### config.mk
export PLATFORM = ihp-sg13g2
export DESIGN_NAME = alu_arbiter
export DESIGN_NICKNAME = d
export VERILOG_FILES = /design/src/rtl/alu_arbiter_pkg.sv /design/src/rtl/alu_arbiter_rr_arb2.sv /design/src/rtl/alu_arbiter.sv
export SDC_FILE = /design/constraint.sdc
export NUM_CORES = 1
export LEC_CHECK = 0
export ABC_AREA = 1
export ABC_CLOCK_PERIOD_IN_PS = 1400
export BUFFER_PORTS_ARGS = -buffer_cell sg13g2_buf_2
export CORE_UTILIZATION = 45
export DETAILED_ROUTE_END_ITERATION = 16
export GPL_TIMING_DRIVEN = 0
export PLACE_DENSITY_LB_ADDON = 0.1
export SETUP_SLACK_MARGIN = 0.4
export SLEW_MARGIN = 20
export SYNTH_ARGS = -nofsm -noshare
export SYNTH_HDL_FRONTEND = slang
export SYNTH_SLANG_ARGS = --single-unit
### constraint.sdc
create_clock -name clk -period 1.4 [get_ports clk]
set_input_delay 0.07 -clock clk [delete_from_list [all_inputs] [get_ports clk]]
set_output_delay 0.07 -clock clk [all_outputs]
set_load 0.03 [all_outputs]
### src/rtl/alu_arbiter_pkg.sv
// Shared definitions for the ALU arbiter: opcode map, carry-op classification
// and controller state encoding.
package alu_arbiter_pkg;

  localparam logic [7:0] OP_NOP = 8'h00;
  localparam logic [7:0] OP_ADD = 8'h01;
  localparam logic [7:0] OP_SUB = 8'h02;
  localparam logic [7:0] OP_MUL = 8'h03;
  localparam logic [7:0] OP_OR  = 8'h04;
  localparam logic [7:0] OP_AND = 8'h05;
  localparam logic [7:0] OP_XOR = 8'h06;
  localparam logic [7:0] OP_NOT = 8'h07;
  localparam logic [7:0] OP_ROR = 8'h08;
  localparam logic [7:0] OP_ROL = 8'h09;
  localparam logic [7:0] OP_CMP = 8'h0A;
  localparam logic [7:0] OP_INC = 8'h0B;
  localparam logic [7:0] OP_RSH = 8'h0C;
  localparam logic [7:0] OP_LSH = 8'h0D;

  typedef enum logic [1:0] {
    IDLE = 2'd0,
    EXEC = 2'd1,
    RESP = 2'd2
  } state_t;

  // The ALU only drives a meaningful carry for these opcodes.
  function automatic logic is_carry_op(input logic [7:0] op);
    return (op == OP_ADD) || (op == OP_SUB) || (op == OP_ROR) ||
           (op == OP_ROL) || (op == OP_RSH) || (op == OP_LSH);
  endfunction

endpackage

### src/rtl/alu_arbiter_rr_arb2.sv
// Two-way round-robin arbiter: on a tie the requester that did not win last
// time is granted. Purely combinational.
module rr_arb2 (
  input  logic [1:0] req,
  input  logic       last_grant,
  output logic [1:0] grant,
  output logic       grant_idx
);

  always_comb begin
    // NOTE: default assignment first so no path leaves grant unassigned (no latch).
    grant = 2'b00;
    case (req)
      2'b01:   grant = 2'b01;
      2'b10:   grant = 2'b10;
      2'b11:   grant = last_grant ? 2'b01 : 2'b10;
      default: grant = 2'b00;
    endcase
  end

  assign grant_idx = grant[1];

endmodule

### src/rtl/alu_arbiter.sv
// Shares one combinational ALU between two valid/ready requesters, with
// registered ALU inputs, captured results and per-requester carry history.
module alu_arbiter
  import alu_arbiter_pkg::*;
#(
  parameter int                 DATA_W  = 16,
  parameter int                 INSTR_W = 8,
  parameter logic [INSTR_W-1:0] MAX_OP  = 8'h0D
) (
  input  logic                 clk,
  input  logic                 rst,
  input  logic [1:0]           req_valid,
  output logic [1:0]           req_ready,
  input  logic [2*DATA_W-1:0]  req_op1,
  input  logic [2*DATA_W-1:0]  req_op2,
  input  logic [2*INSTR_W-1:0] req_instr,
  output logic [1:0]           resp_valid,
  input  logic [1:0]           resp_ready,
  output logic [DATA_W-1:0]    resp_out,
  output logic                 resp_carry,
  output logic                 resp_parity,
  output logic                 resp_eq,
  output logic                 resp_gt,
  output logic                 resp_err,
  output logic [DATA_W-1:0]    alu_op1,
  output logic [DATA_W-1:0]    alu_op2,
  output logic [INSTR_W-1:0]   alu_instruction,
  input  logic [DATA_W-1:0]    alu_out,
  input  logic                 alu_carry,
  input  logic                 alu_parity,
  input  logic                 alu_eq,
  input  logic                 alu_gt
);

  state_t            state;
  logic              last_grant;
  logic              tag;
  logic              illegal_q;
  logic [1:0]        carry_hold;
  logic [DATA_W-1:0] last_out [2];

  logic [1:0]         grant;
  logic               grant_idx;
  logic [DATA_W-1:0]  sel_op1;
  logic [DATA_W-1:0]  sel_op2;
  logic [INSTR_W-1:0] sel_instr;
  logic               sel_illegal;

  rr_arb2 u_arb (
    .req        (req_valid),
    .last_grant (last_grant),
    .grant      (grant),
    .grant_idx  (grant_idx)
  );

  assign req_ready   = (state == IDLE) ? grant : 2'b00;
  assign sel_op1     = grant_idx ? req_op1[DATA_W +: DATA_W]    : req_op1[0 +: DATA_W];
  assign sel_op2     = grant_idx ? req_op2[DATA_W +: DATA_W]    : req_op2[0 +: DATA_W];
  assign sel_instr   = grant_idx ? req_instr[INSTR_W +: INSTR_W] : req_instr[0 +: INSTR_W];
  assign sel_illegal = sel_instr > MAX_OP;

  // NOTE: all state and registered outputs use non-blocking assignments so every
  // read in this block sees the pre-edge value.
  always_ff @(posedge clk) begin
    if (rst) begin
      state           <= IDLE;
      last_grant      <= 1'b1;
      tag             <= 1'b0;
      illegal_q       <= 1'b0;
      carry_hold      <= 2'b00;
      // NOTE: last_out is a tiny register file that is deliberately reset, because
      // a NOP issued right after reset returns it.
      last_out[0]     <= '0;
      last_out[1]     <= '0;
      resp_valid      <= 2'b00;
      resp_out        <= '0;
      resp_carry      <= 1'b0;
      resp_parity     <= 1'b0;
      resp_eq         <= 1'b0;
      resp_gt         <= 1'b0;
      resp_err        <= 1'b0;
      alu_op1         <= '0;
      alu_op2         <= '0;
      alu_instruction <= OP_NOP;
    end else begin
      case (state)
        IDLE: begin
          if (|req_ready) begin
            alu_op1         <= sel_op1;
            alu_op2         <= sel_op2;
            // Illegal opcodes never reach the ALU.
            alu_instruction <= sel_illegal ? OP_NOP : sel_instr;
            illegal_q       <= sel_illegal;
            tag             <= grant_idx;
            state           <= EXEC;
          end
        end
        EXEC: begin
          if (illegal_q) begin
            resp_out    <= '0;
            resp_carry  <= 1'b0;
            resp_parity <= 1'b0;
            resp_eq     <= 1'b0;
            resp_gt     <= 1'b0;
            resp_err    <= 1'b1;
          end else if (alu_instruction == OP_NOP) begin
            // The ALU output is not trusted for NOP; replay the requester's history.
            resp_out    <= last_out[tag];
            resp_carry  <= carry_hold[tag];
            resp_parity <= ^last_out[tag];
            resp_eq     <= 1'b0;
            resp_gt     <= 1'b0;
            resp_err    <= 1'b0;
          end else begin
            resp_out    <= alu_out;
            resp_parity <= alu_parity;
            resp_eq     <= alu_eq;
            resp_gt     <= alu_gt;
            resp_err    <= 1'b0;
            if (is_carry_op(alu_instruction)) begin
              resp_carry      <= alu_carry;
              carry_hold[tag] <= alu_carry;
            end else begin
              resp_carry      <= carry_hold[tag];
            end
            last_out[tag] <= alu_out;
          end
          resp_valid[tag] <= 1'b1;
          state           <= RESP;
        end
        RESP: begin
          if (resp_ready[tag]) begin
            resp_valid      <= 2'b00;
            last_grant      <= tag;
            alu_instruction <= OP_NOP;
            state           <= IDLE;
          end
        end
        default: state <= IDLE;
      endcase
    end
  end

endmodule

==> metrics.md, run 1 <==
| Metric | Value |
|---|---|
| Failing checks | `max-fanout violations, negative setup slack` |
| CTS tree | `built` |
| Worst path required time | `between 1.5 and 2 ns` |
| Power, Total | `about 8.3 mW` |
| Ys Warns | `1` |
| Worst vdd ir | `~19 mV` |
| Seq. cell area | `0.00486 mm^2` |
| GRT Overall Usage | `0.113` |
| Placer congestion estimate | `just under 0.6` |
| Core Footprint | `0.0212 mm^2` |
| Switch share | `0.204` |
| Max Slew Vio Count | `0` |
| Post-layout util | `0.770` |
| Antenna violations before repair | `0` |
| Comb pwr share | `0.193` |
| Final WS setup | `-0.125 ns` |
| Yosys top cell area share | `0.494` |
| DRC | `0` |
| Non-Filler Instances | `about 1.1k` |
| PD cells | `about 510 mW/mm^2` |
| DR WL/cell | `roughly 26 um` |
| RSZ-0062 raised after global routing | `yes` |
| Leakage power | `a little under 500 nW` |
| Clock power frac | `0.317` |
| Synth unique cells | `31` |
| DIE WIDTH | `between 150 and 200 um` |
| Slew Limit Headroom | `0.912` |
| Vias | `6,163` |
| Commonest cells in the netlist | `152 x nand2_1, 112 x a21oi_1, 99 x dfrbpq_1` |
| Starting density of the core | `0.464` |
| CTS H-tree lvls | `4` |
| Via density | `5.48` |
| Slew @ Worst Pin | `about 0.22 ns` |
| Dominant synthesized flop cell | `dfrbpq_1` |
| Crit path launch type | `flop` |
| # IOs | `between 150 and 200` |
| Clock sinks | `approximately 100` |
| Tapcells | `0` |
| Core Rows | `38` |
| Max clock buf depth | `2` |
| Detail Placement HPWL | `between 20 and 25 mm` |
| Clock root cell | `buf_8` |
| # setup viols final | `7` |
| Max Cap Viol | `0` |
| Status | `complete, but fails checks` |
| Sequential element share of the synthesized area | `0.494` |
| CTS Buf Count | `17` |
| Synth top area cells | `dfrbpq_1 49%, nand2_1 11%, a21oi_1 10%, o21ai_1 8.4%, nor2b_1 3.1%` |
| Reg power frac | `0.491` |
| Number of global-route vias before repair | `~6.0k` |
| Area of the multi-input gates | `approximately 0.0045 mm^2` |
| Filler cells | `824` |
| Min-delay worst type | `primary input to flop` |
| Top-count cell post-synth | `nand2_1` |
| Worst-path clk slew | `approximately 0.03 ns` |
| Kind of critical path | `flop to flop` |
| Critical path capture point type | `flop` |
| Share of layout cells above drive strength 1 | `0.343` |
| Arrival time of the worst setup path | `1.70 ns` |
| Drt total wl | `between 20 and 30 mm` |
| Nets | `1,220` |
| Largest net degree at the start of global routing | `17` |
| Syn avg cell area | `14.7 um^2` |
| Antenna diodes | `0` |
| Cell count after synthesis | `roughly 670` |
| Die area | `0.0334 mm^2` |
| Yosys reg bits | `between 90 and 100` |
| Fin. Hold Viols | `0` |
| Initial DRT Pass Iterations | `5` |
| Final period util | `1.09` |
| Switching pwr | `~1.7 mW` |
| Count of input and output buffers | `166` |
| Cell Area, Synth | `0.00982 mm^2` |
| First-pass GRT wire length | `about 43 mm` |
| Placed insts | `972` |
| DR iter-0 viols | `between 400 and 500` |
| Pins over their fanout limit | `1` |
| Die Y | `~180 um` |
| Post-synth top area cell | `dfrbpq_1` |
| Worst Skew | `approximately 0.0092 ns` |
| Max Fanout on Critical Path | `8` |
| Fmax | `656 MHz` |
| Clock Latency Late Sink | `0.30 ns` |
| DP Area | `roughly 0.013 mm^2` |
| Post-route cell area | `0.0163 mm^2` |
| Fin crit period | `around 1.5 ns` |
| Final ANT Viol Nets | `0` |
| Global route overflow | `0` |
| Internal power | `about 6.6 mW` |
| Area growth syn-to-layout | `66.0%` |
-- worst max-delay path: stages (launching register included) --
cell and delay (ns):
dfrbpq_2 0.20, buf_16 0.08, buf_8 0.07, buf_4 0.11, nand2_1 0.10, o21ai_1 0.11, xnor2_1 0.21, nand2_2 0.09
nand2_2 0.05, xor2_1 0.13, nand2_2 0.07, nand3_1 0.06, nand2_2 0.06, a21oi_2 0.06
-- per-layer routing --
| layer | wire length (um) | GRT usage | part of all wire | vias up |
|---|---|---|---|---|
| Metal1 | - | - | - | 3046 |
| Metal2 | 15800 | 0.303 | 0.54 | 2834 |
| Metal3 | 11400 | 0.156 | 0.39 | 281 |
| Metal4 | 2060 | 0.00954 | 0.070 | 2 |
| Metal5 | 30 | 0 | 0.0010 | - |
-- per-stage QoR --
step	TNS [ns]	hold WS [ns]	worst slack (ns)
6_report	-0.194	0.0119	-0.125
4_1_cts	-0.0685	0.000870	-0.0653
5_1_grt	-2.42	0.00458	-0.202
2_1_floorplan	0	0.180	0.206
3_5_place_dp	-16.81	0.251	-0.480
3_3_place_gp	0	0.249	0.0896
-- placed cells by master (no fill, tap or decap), types with 4 or more instances in the layout --
cell / instances
buf_2: 185
nand2_1: 120
tiehi: 99
dfrbpq_1: 92
o21ai_1: 91
buf_1: 73
a21oi_1: 71
inv_1: 62
buf_16: 45
dlygate4sd3_1: 44
a21oi_2: 42
nand2_2: 39
nor2b_1: 33
buf_8: 29
xnor2_1: 16
nor2_1: 14
nor2_2: 14
buf_4: 10
dfrbpq_2: 7
nand3_1: 6
inv_2: 5
inv_4: 5
nand2b_1: 4
tielo: 4
-- kinds of logic (layout without fill, tap and decap cells) --
kind of cell / count (synthesis) / count (layout) / share of synthesized area
XOR/XNOR: 17 / 17 / 0.0251
multiplexers: 3 / 3 / 0.00554
flip-flops: 99 / 99 / 0.494
buffers and inverters: 102 / 458 / 0.0891
AND/OR/NAND/NOR: 239 / 239 / 0.194
AO/OA/AOI/OAI: 206 / 206 / 0.191
other: 2 / 103 / 0.00148
-- final timing paths --
kind	depth (start not counted)	from	endpoint	slack, ns
hold reg to reg	2	last_out[1][1]	last_out[1][1]	0.29
hold / removal	3	req_op1[24]	alu_op1[8]	0.01
setup reg to reg	13	flop	resp_parity	-0.12
setup / recovery	13	flop	resp_parity	-0.12
-- repair_timing --
action / 4_1_cts / 5_1_grt
setup buffers: 55 / 24
endpoints found under the setup margin: 94 / 101
pin swaps: 26 / 38
endpoints found under the hold margin: 53 / 1
hold buffers: 43 / 1
gates resized for setup: 168 / 62
-- sequential cells by signal (all words and copies together) (netlist names), 2 cells and up, named ones only --
name,cells
last_out,32
alu_op1,16
alu_op2,16
resp_out,16
alu_instruction,4
carry_hold,2
resp_valid,2
state,2
-- layout make-up --
type,instances,area share
repair buffers,326,0.260
tie cells,103,0.0459
inverters,59,0.0219
flip-flops and latches,99,0.298
plain buffers,43,0.0494
multi-input cells,465,0.274
clock inverters,13,0.00434
clock buffers,17,0.0460
-- power by group through the flow --
stage	clock, mW	combinational, mW	sequential (mW)
after global routing	2.78	1.69	4.08
after detailed placement	0	0.962	4.10
final	2.63	1.60	4.07
after CTS	2.66	1.43	4.07
after floorplan	0	0.472	4.21
after global placement	0	0.907	4.10
No activity file was read; power rests on OpenSTA's default activity.
==> inputs of run 2 (changes only) <==
Settings changed: CELL_PAD_IN_SITES_DETAIL_PLACEMENT set to 1, CELL_PAD_IN_SITES_GLOBAL_PLACEMENT set to 1, CORE_UTILIZATION 45 to 41.
==> metrics.md, run 2 (same netlist as run 1, synthesis figures left out) <==
| Metric | Value |
|---|---|
| Fmax | `566 MHz (was 656 MHz)` |
| Largest net degree at the start of global routing | `17 (unchanged)` |
| Arrival time of the worst setup path | `1.94 ns (was 1.70 ns)` |
| Placer congestion estimate | `0.616 (was 0.587)` |
| Die Y | `190 um (was 183 um)` |
| Worst path required time | `1.57 ns (about the same)` |
| Core Rows | `40 (was 38)` |
| DP Area | `0.0125 mm^2 (unchanged)` |
| Leakage power | `425 nW (was 482 nW)` |
| Max FFs per register | `32 (unchanged)` |
| CTS Buf Count | `17 (unchanged)` |
| Starting density of the core | `0.421 (was 0.464)` |
| Delay-heaviest family, CP | `simple AND/OR/NAND/NOR gates (unchanged)` |
| Worst-path clk slew | `0.03 ns (about the same)` |
| Clock Latency Late Sink | `0.30 ns (about the same)` |
| Cell mode on critical path | `nand2_1 (was nand2_2)` |
| Slew @ Worst Pin | `0.314 ns (was 0.221 ns)` |
| Commonest non-fill, non-tap cell in the layout | `buf_2 (unchanged)` |
| Commonest non-fill, non-tap cells in the layout | `190 x buf_2, 107 x nand2_1, 99 x tiehi (was 185 x buf_2, 120 x nand2_1, 99 x tiehi)` |
| # setup viols final | `46 (was 7)` |
| Final period util | `1.26 (was 1.09)` |
| Share of layout cells above drive strength 1 | `0.368 (was 0.343)` |
| Number of global-route vias before repair | `6,626 (was 6,048)` |
| DIE WIDTH | `190 um (was 183 um)` |
| Global route overflow | `0 (unchanged)` |
| Final ANT Viol Nets | `0 (unchanged)` |
| Metal4 WL | `4.25 mm (was 2.06 mm)` |
| Area of the multi-input gates | `0.00451 mm^2 (was 0.00446 mm^2)` |
| Worst path cell trace | `buf_16 -> buf_16 -> buf_1 -> nand2_1 -> nand2_1 -> nand2_1 -> nand2_1 -> nand2_1 -> nand2_1 -> nand2_1 -> nand2_1 -> nand2_2 -> nand3_1 -> nand2_2 -> a21oi_2 (was buf_16 -> buf_8 -> buf_4 -> nand2_1 -> o21ai_1 -> xnor2_1 -> nand2_2 -> nand2_2 -> xor2_1 -> nand2_2 -> nand3_1 -> nand2_2 -> a21oi_2)` |
| Worst path max stage delay | `0.20 ns (was 0.21 ns)` |
| Worst Skew | `0.00339 ns (was 0.00923 ns)` |
| Die area | `0.0360 mm^2 (was 0.0334 mm^2)` |
| Seq. cell area | `0.00487 mm^2 (was 0.00486 mm^2)` |
| Max Slew Vio Count | `0 (unchanged)` |
| Pre-CTS setup slack | `-0.533 ns (was -0.480 ns)` |
| Max Cap Viol | `0 (unchanged)` |
| CP Buf/Inv Count | `3 (unchanged)` |
| Drt total wl | `43.9 mm (was 29.2 mm)` |
| Initial DRT Pass Iterations | `5 (unchanged)` |
| Post-route cell area | `0.0169 mm^2 (was 0.0163 mm^2)` |
| DR WL/cell | `38.4 um (was 26.0 um)` |
| Nets | `1,236 (was 1,220)` |
| Antenna diodes | `0 (unchanged)` |
| Antenna violations before repair | `0 (unchanged)` |
| PD cells | `513 mW/mm^2 (was 509 mW/mm^2)` |
| CTS tree | `built (unchanged)` |
| Power, Total | `8.66 mW (was 8.30 mW)` |
| Slew Limit Headroom | `0.875 (was 0.912)` |
| Detail Placement HPWL | `22.8 mm (was 20.1 mm)` |
| Filler cells | `1,478 (was 824)` |
| Tapcells | `0 (unchanged)` |
| Critical path capture point type | `flop (unchanged)` |
| Max clock buf depth | `2 (unchanged)` |
| Worst vdd ir | `13.1 mV (was 19.0 mV)` |
| Pins over their fanout limit | `1 (unchanged)` |
| Metal3 WL | `16.0 mm (was 11.4 mm)` |
| Core Footprint | `0.0233 mm^2 (was 0.0212 mm^2)` |
| Count of input and output buffers | `166 (unchanged)` |
| Final WS setup | `-0.366 ns (was -0.125 ns)` |
| Status | `complete, but fails checks (unchanged)` |
| DRC | `0 (unchanged)` |
| # IOs | `171 (unchanged)` |
| Metal2 WL | `23.6 mm (was 15.8 mm)` |
| Kind of critical path | `flop to flop (unchanged)` |
| Final hold slack | `0.0170 ns (was 0.0119 ns)` |
| First-pass GRT wire length | `53.0 mm (was 42.5 mm)` |
| Area growth syn-to-layout | `72.0% (was 66.0%)` |
| Biggest register | `last_out (unchanged)` |
| Failing checks | `max-fanout violations, negative setup slack (unchanged)` |
| Crit path launch type | `flop (unchanged)` |
| Fin. Hold Viols | `0 (unchanged)` |
| Clock root cell | `buf_8 (unchanged)` |
| Fin crit period | `1.77 ns (was 1.52 ns)` |
| Min-delay worst type | `primary input to flop (unchanged)` |
| Critical-path cell with the highest stage delay | `dfrbpq_2 (was xnor2_1)` |
| TNS Setup | `-4.11 ns (was -0.194 ns)` |
| Via density | `6.28 (was 5.48)` |
| CTS H-tree lvls | `4 (unchanged)` |
| Post-layout util | `0.725 (was 0.770)` |
| Non-Filler Instances | `1,143 (was 1,125)` |
| Clock sinks | `99 (unchanged)` |
| Placed insts | `972 (unchanged)` |
| Vias | `7,179 (was 6,163)` |
| Max Fanout on Critical Path | `5 (was 8)` |
| GRT Overall Usage | `0.133 (was 0.113)` |
| DR iter-0 viols | `742 (was 411)` |
| RSZ-0062 raised after global routing | `yes (unchanged)` |
[run 2: cell types whose count changed in the layout (fill, tap and decap cells not counted), moves of 2 or more]
cell / delta
nand2_1: -13
nand2_2: +13
buf_16: +8
buf_8: +8
buf_2: +5
dlygate4sd3_1: -3
dfrbpq_1: -2
dfrbpq_2: +2
[run 2: power by group]
part	switching, mW	internal [mW]
logic	0.895	0.926
registers	0.0738	4.01
clock network	0.993	1.76
[run 2: what timing repair did]
item	CTS	global route
endpoints found under the hold margin	51	3
endpoints found under the setup margin	96	100
gates resized for setup	187	96
hold buffers	38	3
setup buffers	66	32
pin swaps	40	42
[run 2: worst paths after layout]
kind                                     start              to  slack [ns]  depth (start not counted)
worst min register to register  last_out[1][6]  last_out[1][6]        0.31                          2
worst max register to register            flop     resp_parity       -0.37                         15
worst min-delay path               req_op2[19]      alu_op2[3]        0.02                          3
worst max-delay path                      flop     resp_parity       -0.37                         15
[run 2: worst register-to-register path: stages, from the launching register on]
cell and delay, ns:
dfrbpq_2 0.20, buf_16 0.09, buf_16 0.07, buf_1 0.09
nand2_1 0.04, nand2_1 0.14, nand2_1 0.11, nand2_1 0.15
nand2_1 0.08, nand2_1 0.12, nand2_1 0.08, nand2_1 0.09
nand2_2 0.07, nand3_1 0.17, nand2_2 0.09, a21oi_2 0.06
[run 2: final cells by class]
type                    instances  share of cell area
inverters                      59              0.0212
flip-flops and latches         99               0.288
clock inverters                13             0.00419
plain buffers                  43              0.0504
repair buffers                342               0.280
clock buffers                  19              0.0452
multi-input cells             465               0.267
tie cells                     103              0.0443
[run 2: metal layers]
| metal | up-vias | GRT usage | share of wire |
|---|---|---|---|
| Metal5 | - | 0 | 0.00027 |
| Metal4 | 4 | 0.0114 | 0.097 |
| Metal3 | 497 | 0.163 | 0.36 |
| Metal2 | 3597 | 0.384 | 0.54 |
| Metal1 | 3081 | - | - |
==> inputs of run 3 (changes only) <==
Settings changed: SKIP_LAST_GASP set to 1.
==> metrics.md, run 3 (same netlist as run 1, synthesis figures left out) <==
| Metric | Value |
|---|---|
| Status | `complete, but fails checks (unchanged)` |
| Failing checks | `max-fanout violations, negative setup slack (unchanged)` |
| Crit path launch type | `flop (unchanged)` |
| Filler cells | `1,486 (was 1,478)` |
| Initial DRT Pass Iterations | `5 (unchanged)` |
| Post-route cell area | `0.0166 mm^2 (was 0.0169 mm^2)` |
| Clock Latency Late Sink | `0.30 ns (about the same)` |
| Arrival time of the worst setup path | `1.86 ns (was 1.94 ns)` |
| Area growth syn-to-layout | `69.5% (was 72.0%)` |
| Core Rows | `40 (unchanged)` |
| Commonest non-fill, non-tap cell in the layout | `buf_2 (unchanged)` |
| TNS Setup | `-3.95 ns (was -4.11 ns)` |
| DP Area | `0.0125 mm^2 (unchanged)` |
| Fmax | `594 MHz (was 566 MHz)` |
| Final WS setup | `-0.284 ns (was -0.366 ns)` |
| Number of global-route vias before repair | `6,590 (was 6,626)` |
| Count of input and output buffers | `166 (unchanged)` |
| Hold Path End | `alu_op2[3] (unchanged)` |
| Largest net degree at the start of global routing | `17 (unchanged)` |
| Worst hold path depth | `3 (unchanged)` |
| # IOs | `171 (unchanged)` |
| Min-delay src | `req_op2[19] (unchanged)` |
| Worst vdd ir | `14.0 mV (was 13.1 mV)` |
| Min-delay worst type | `primary input to flop (unchanged)` |
| Slew @ Worst Pin | `0.268 ns (was 0.314 ns)` |
| Reg2reg path depth | `18 (was 15)` |
| CTS H-tree lvls | `4 (unchanged)` |
| Drt total wl | `41.2 mm (was 43.9 mm)` |
| Die area | `0.0360 mm^2 (unchanged)` |
| Placed insts | `972 (unchanged)` |
| Antenna violations before repair | `0 (unchanged)` |
| Pre-CTS setup slack | `-0.533 ns (unchanged)` |
| Tapcells | `0 (unchanged)` |
| Detail Placement HPWL | `22.8 mm (unchanged)` |
| Nets | `1,236 (unchanged)` |
| Max FFs per register | `32 (unchanged)` |
| Leakage power | `435 nW (was 425 nW)` |
| RSZ-0062 raised after global routing | `yes (unchanged)` |
| Worst Skew | `0.00442 ns (was 0.00339 ns)` |
| Via density | `6.15 (was 6.28)` |
| CTS tree | `built (unchanged)` |
| Antenna diodes | `0 (unchanged)` |
| Power, Total | `8.55 mW (was 8.66 mW)` |
| DR iter-0 viols | `742 (unchanged)` |
| GRT Overall Usage | `0.132 (was 0.133)` |
| Starting density of the core | `0.421 (unchanged)` |
| DIE WIDTH | `190 um (unchanged)` |
| PD cells | `514 mW/mm^2 (was 513 mW/mm^2)` |
| Biggest register | `last_out (unchanged)` |
| Worst path required time | `1.58 ns (was 1.57 ns)` |
| Fin crit period | `1.68 ns (was 1.77 ns)` |
| Seq. cell area | `0.00486 mm^2 (was 0.00487 mm^2)` |
| R2r endpoint | `resp_out[12] (was resp_parity)` |
| Global route overflow | `0 (unchanged)` |
| Max Fanout on Critical Path | `8 (was 5)` |
| Final hold slack | `0.0177 ns (was 0.0170 ns)` |
| Post-layout util | `0.714 (was 0.725)` |
| Slew Limit Headroom | `0.893 (was 0.875)` |
| DR WL/cell | `36.1 um (was 38.4 um)` |
| Kind of critical path | `flop to flop (unchanged)` |
| Final period util | `1.20 (was 1.26)` |
| Register-to-register setup slack | `-0.28 ns (was -0.37 ns)` |
| Clock root cell | `buf_8 (unchanged)` |
| Die Y | `190 um (unchanged)` |
| DRC | `0 (unchanged)` |
| Commonest non-fill, non-tap cells in the layout | `192 x buf_2, 104 x nand2_1, 99 x tiehi (was 190 x buf_2, 107 x nand2_1, 99 x tiehi)` |
| Clock sinks | `99 (unchanged)` |
| Critical path capture point type | `flop (unchanged)` |
| Share of layout cells above drive strength 1 | `0.366 (was 0.368)` |
| Max clock buf depth | `2 (unchanged)` |
| First-pass GRT wire length | `52.5 mm (was 53.0 mm)` |
| Placer congestion estimate | `0.616 (unchanged)` |
| CTS Buf Count | `17 (unchanged)` |
| Final ANT Viol Nets | `0 (unchanged)` |
| Non-Filler Instances | `1,143 (unchanged)` |
| Area of the multi-input gates | `0.00449 mm^2 (was 0.00451 mm^2)` |
| Vias | `7,024 (was 7,179)` |
| # setup viols final | `48 (was 46)` |
| Pins over their fanout limit | `1 (unchanged)` |
| Core Footprint | `0.0233 mm^2 (unchanged)` |
| Max Cap Viol | `0 (unchanged)` |
| Worst-path clk slew | `0.03 ns (about the same)` |
| Fin. Hold Viols | `0 (unchanged)` |
| Max Slew Vio Count | `0 (unchanged)` |
run 3: changes by cell type in the layout (fill, tap and decap cells not counted), moves of 3 or more:
| cell | delta |
|---|---|
| a21oi_1 | +7 |
| a21oi_2 | -7 |
| buf_16 | -8 |
| buf_8 | +4 |
| nand2_1 | -3 |
| nand2_2 | +3 |
run 3: area by class of cell:
cell class | count | share of cell area
clock inverter | 13 | 0.00425
clock buffer | 19 | 0.0459
multi-input combinational | 465 | 0.270
tie | 103 | 0.0449
sequential | 99 | 0.292
buffer | 43 | 0.0507
inverter | 59 | 0.0215
timing repair buffer | 342 | 0.271
run 3: power by group:
| part | internal, mW | switching (mW) | total, mW |
|---|---|---|---|
| Sequential | 4.01 | 0.0725 | 4.08 |
| Clock | 1.76 | 0.963 | 2.72 |
| Combinational | 0.893 | 0.855 | 1.75 |
run 3: critical path, stage by stage, from the launching register on:
cell	delay [ns]
dfrbpq_2	0.21
buf_16	0.09
buf_16	0.07
buf_16	0.08
buf_16	0.07
buf_16	0.07
nand2_2	0.03
nand2_2	0.07
buf_1	0.08
buf_1	0.09
buf_2	0.10
buf_2	0.08
buf_1	0.06
buf_1	0.07
buf_1	0.06
buf_1	0.07
buf_2	0.07
o21ai_1	0.11
a21oi_1	0.08
run 3: timing repair:
action                                 CTS  global route
endpoints found under the hold margin   52             2
setup buffers                           66            32
hold buffers                            39             2
resized for setup                      164           105
setup endpoints to repair               96           100
pin swaps                               40            58
run 3: worst max-delay path by stage:
stage / startpoint / end / slack [ns]
final: flop / resp_out[12] / -0.28
after global routing: flop / resp_parity / -0.37
after CTS: flop / resp_parity / -0.09
after detailed placement: flop / resp_parity / -0.53
after global placement: flop / resp_parity / 0.03
after floorplan: flop / resp_parity / 0.21
run 3: per-layer routing:
metal	wire (um)	share of wire	up-vias	track usage
Metal1	-	-	3088	-
Metal2	22700	0.55	3483	0.380
Metal3	14500	0.35	449	0.165
Metal4	4030	0.098	4	0.00768
Metal5	37	0.00090	-	0
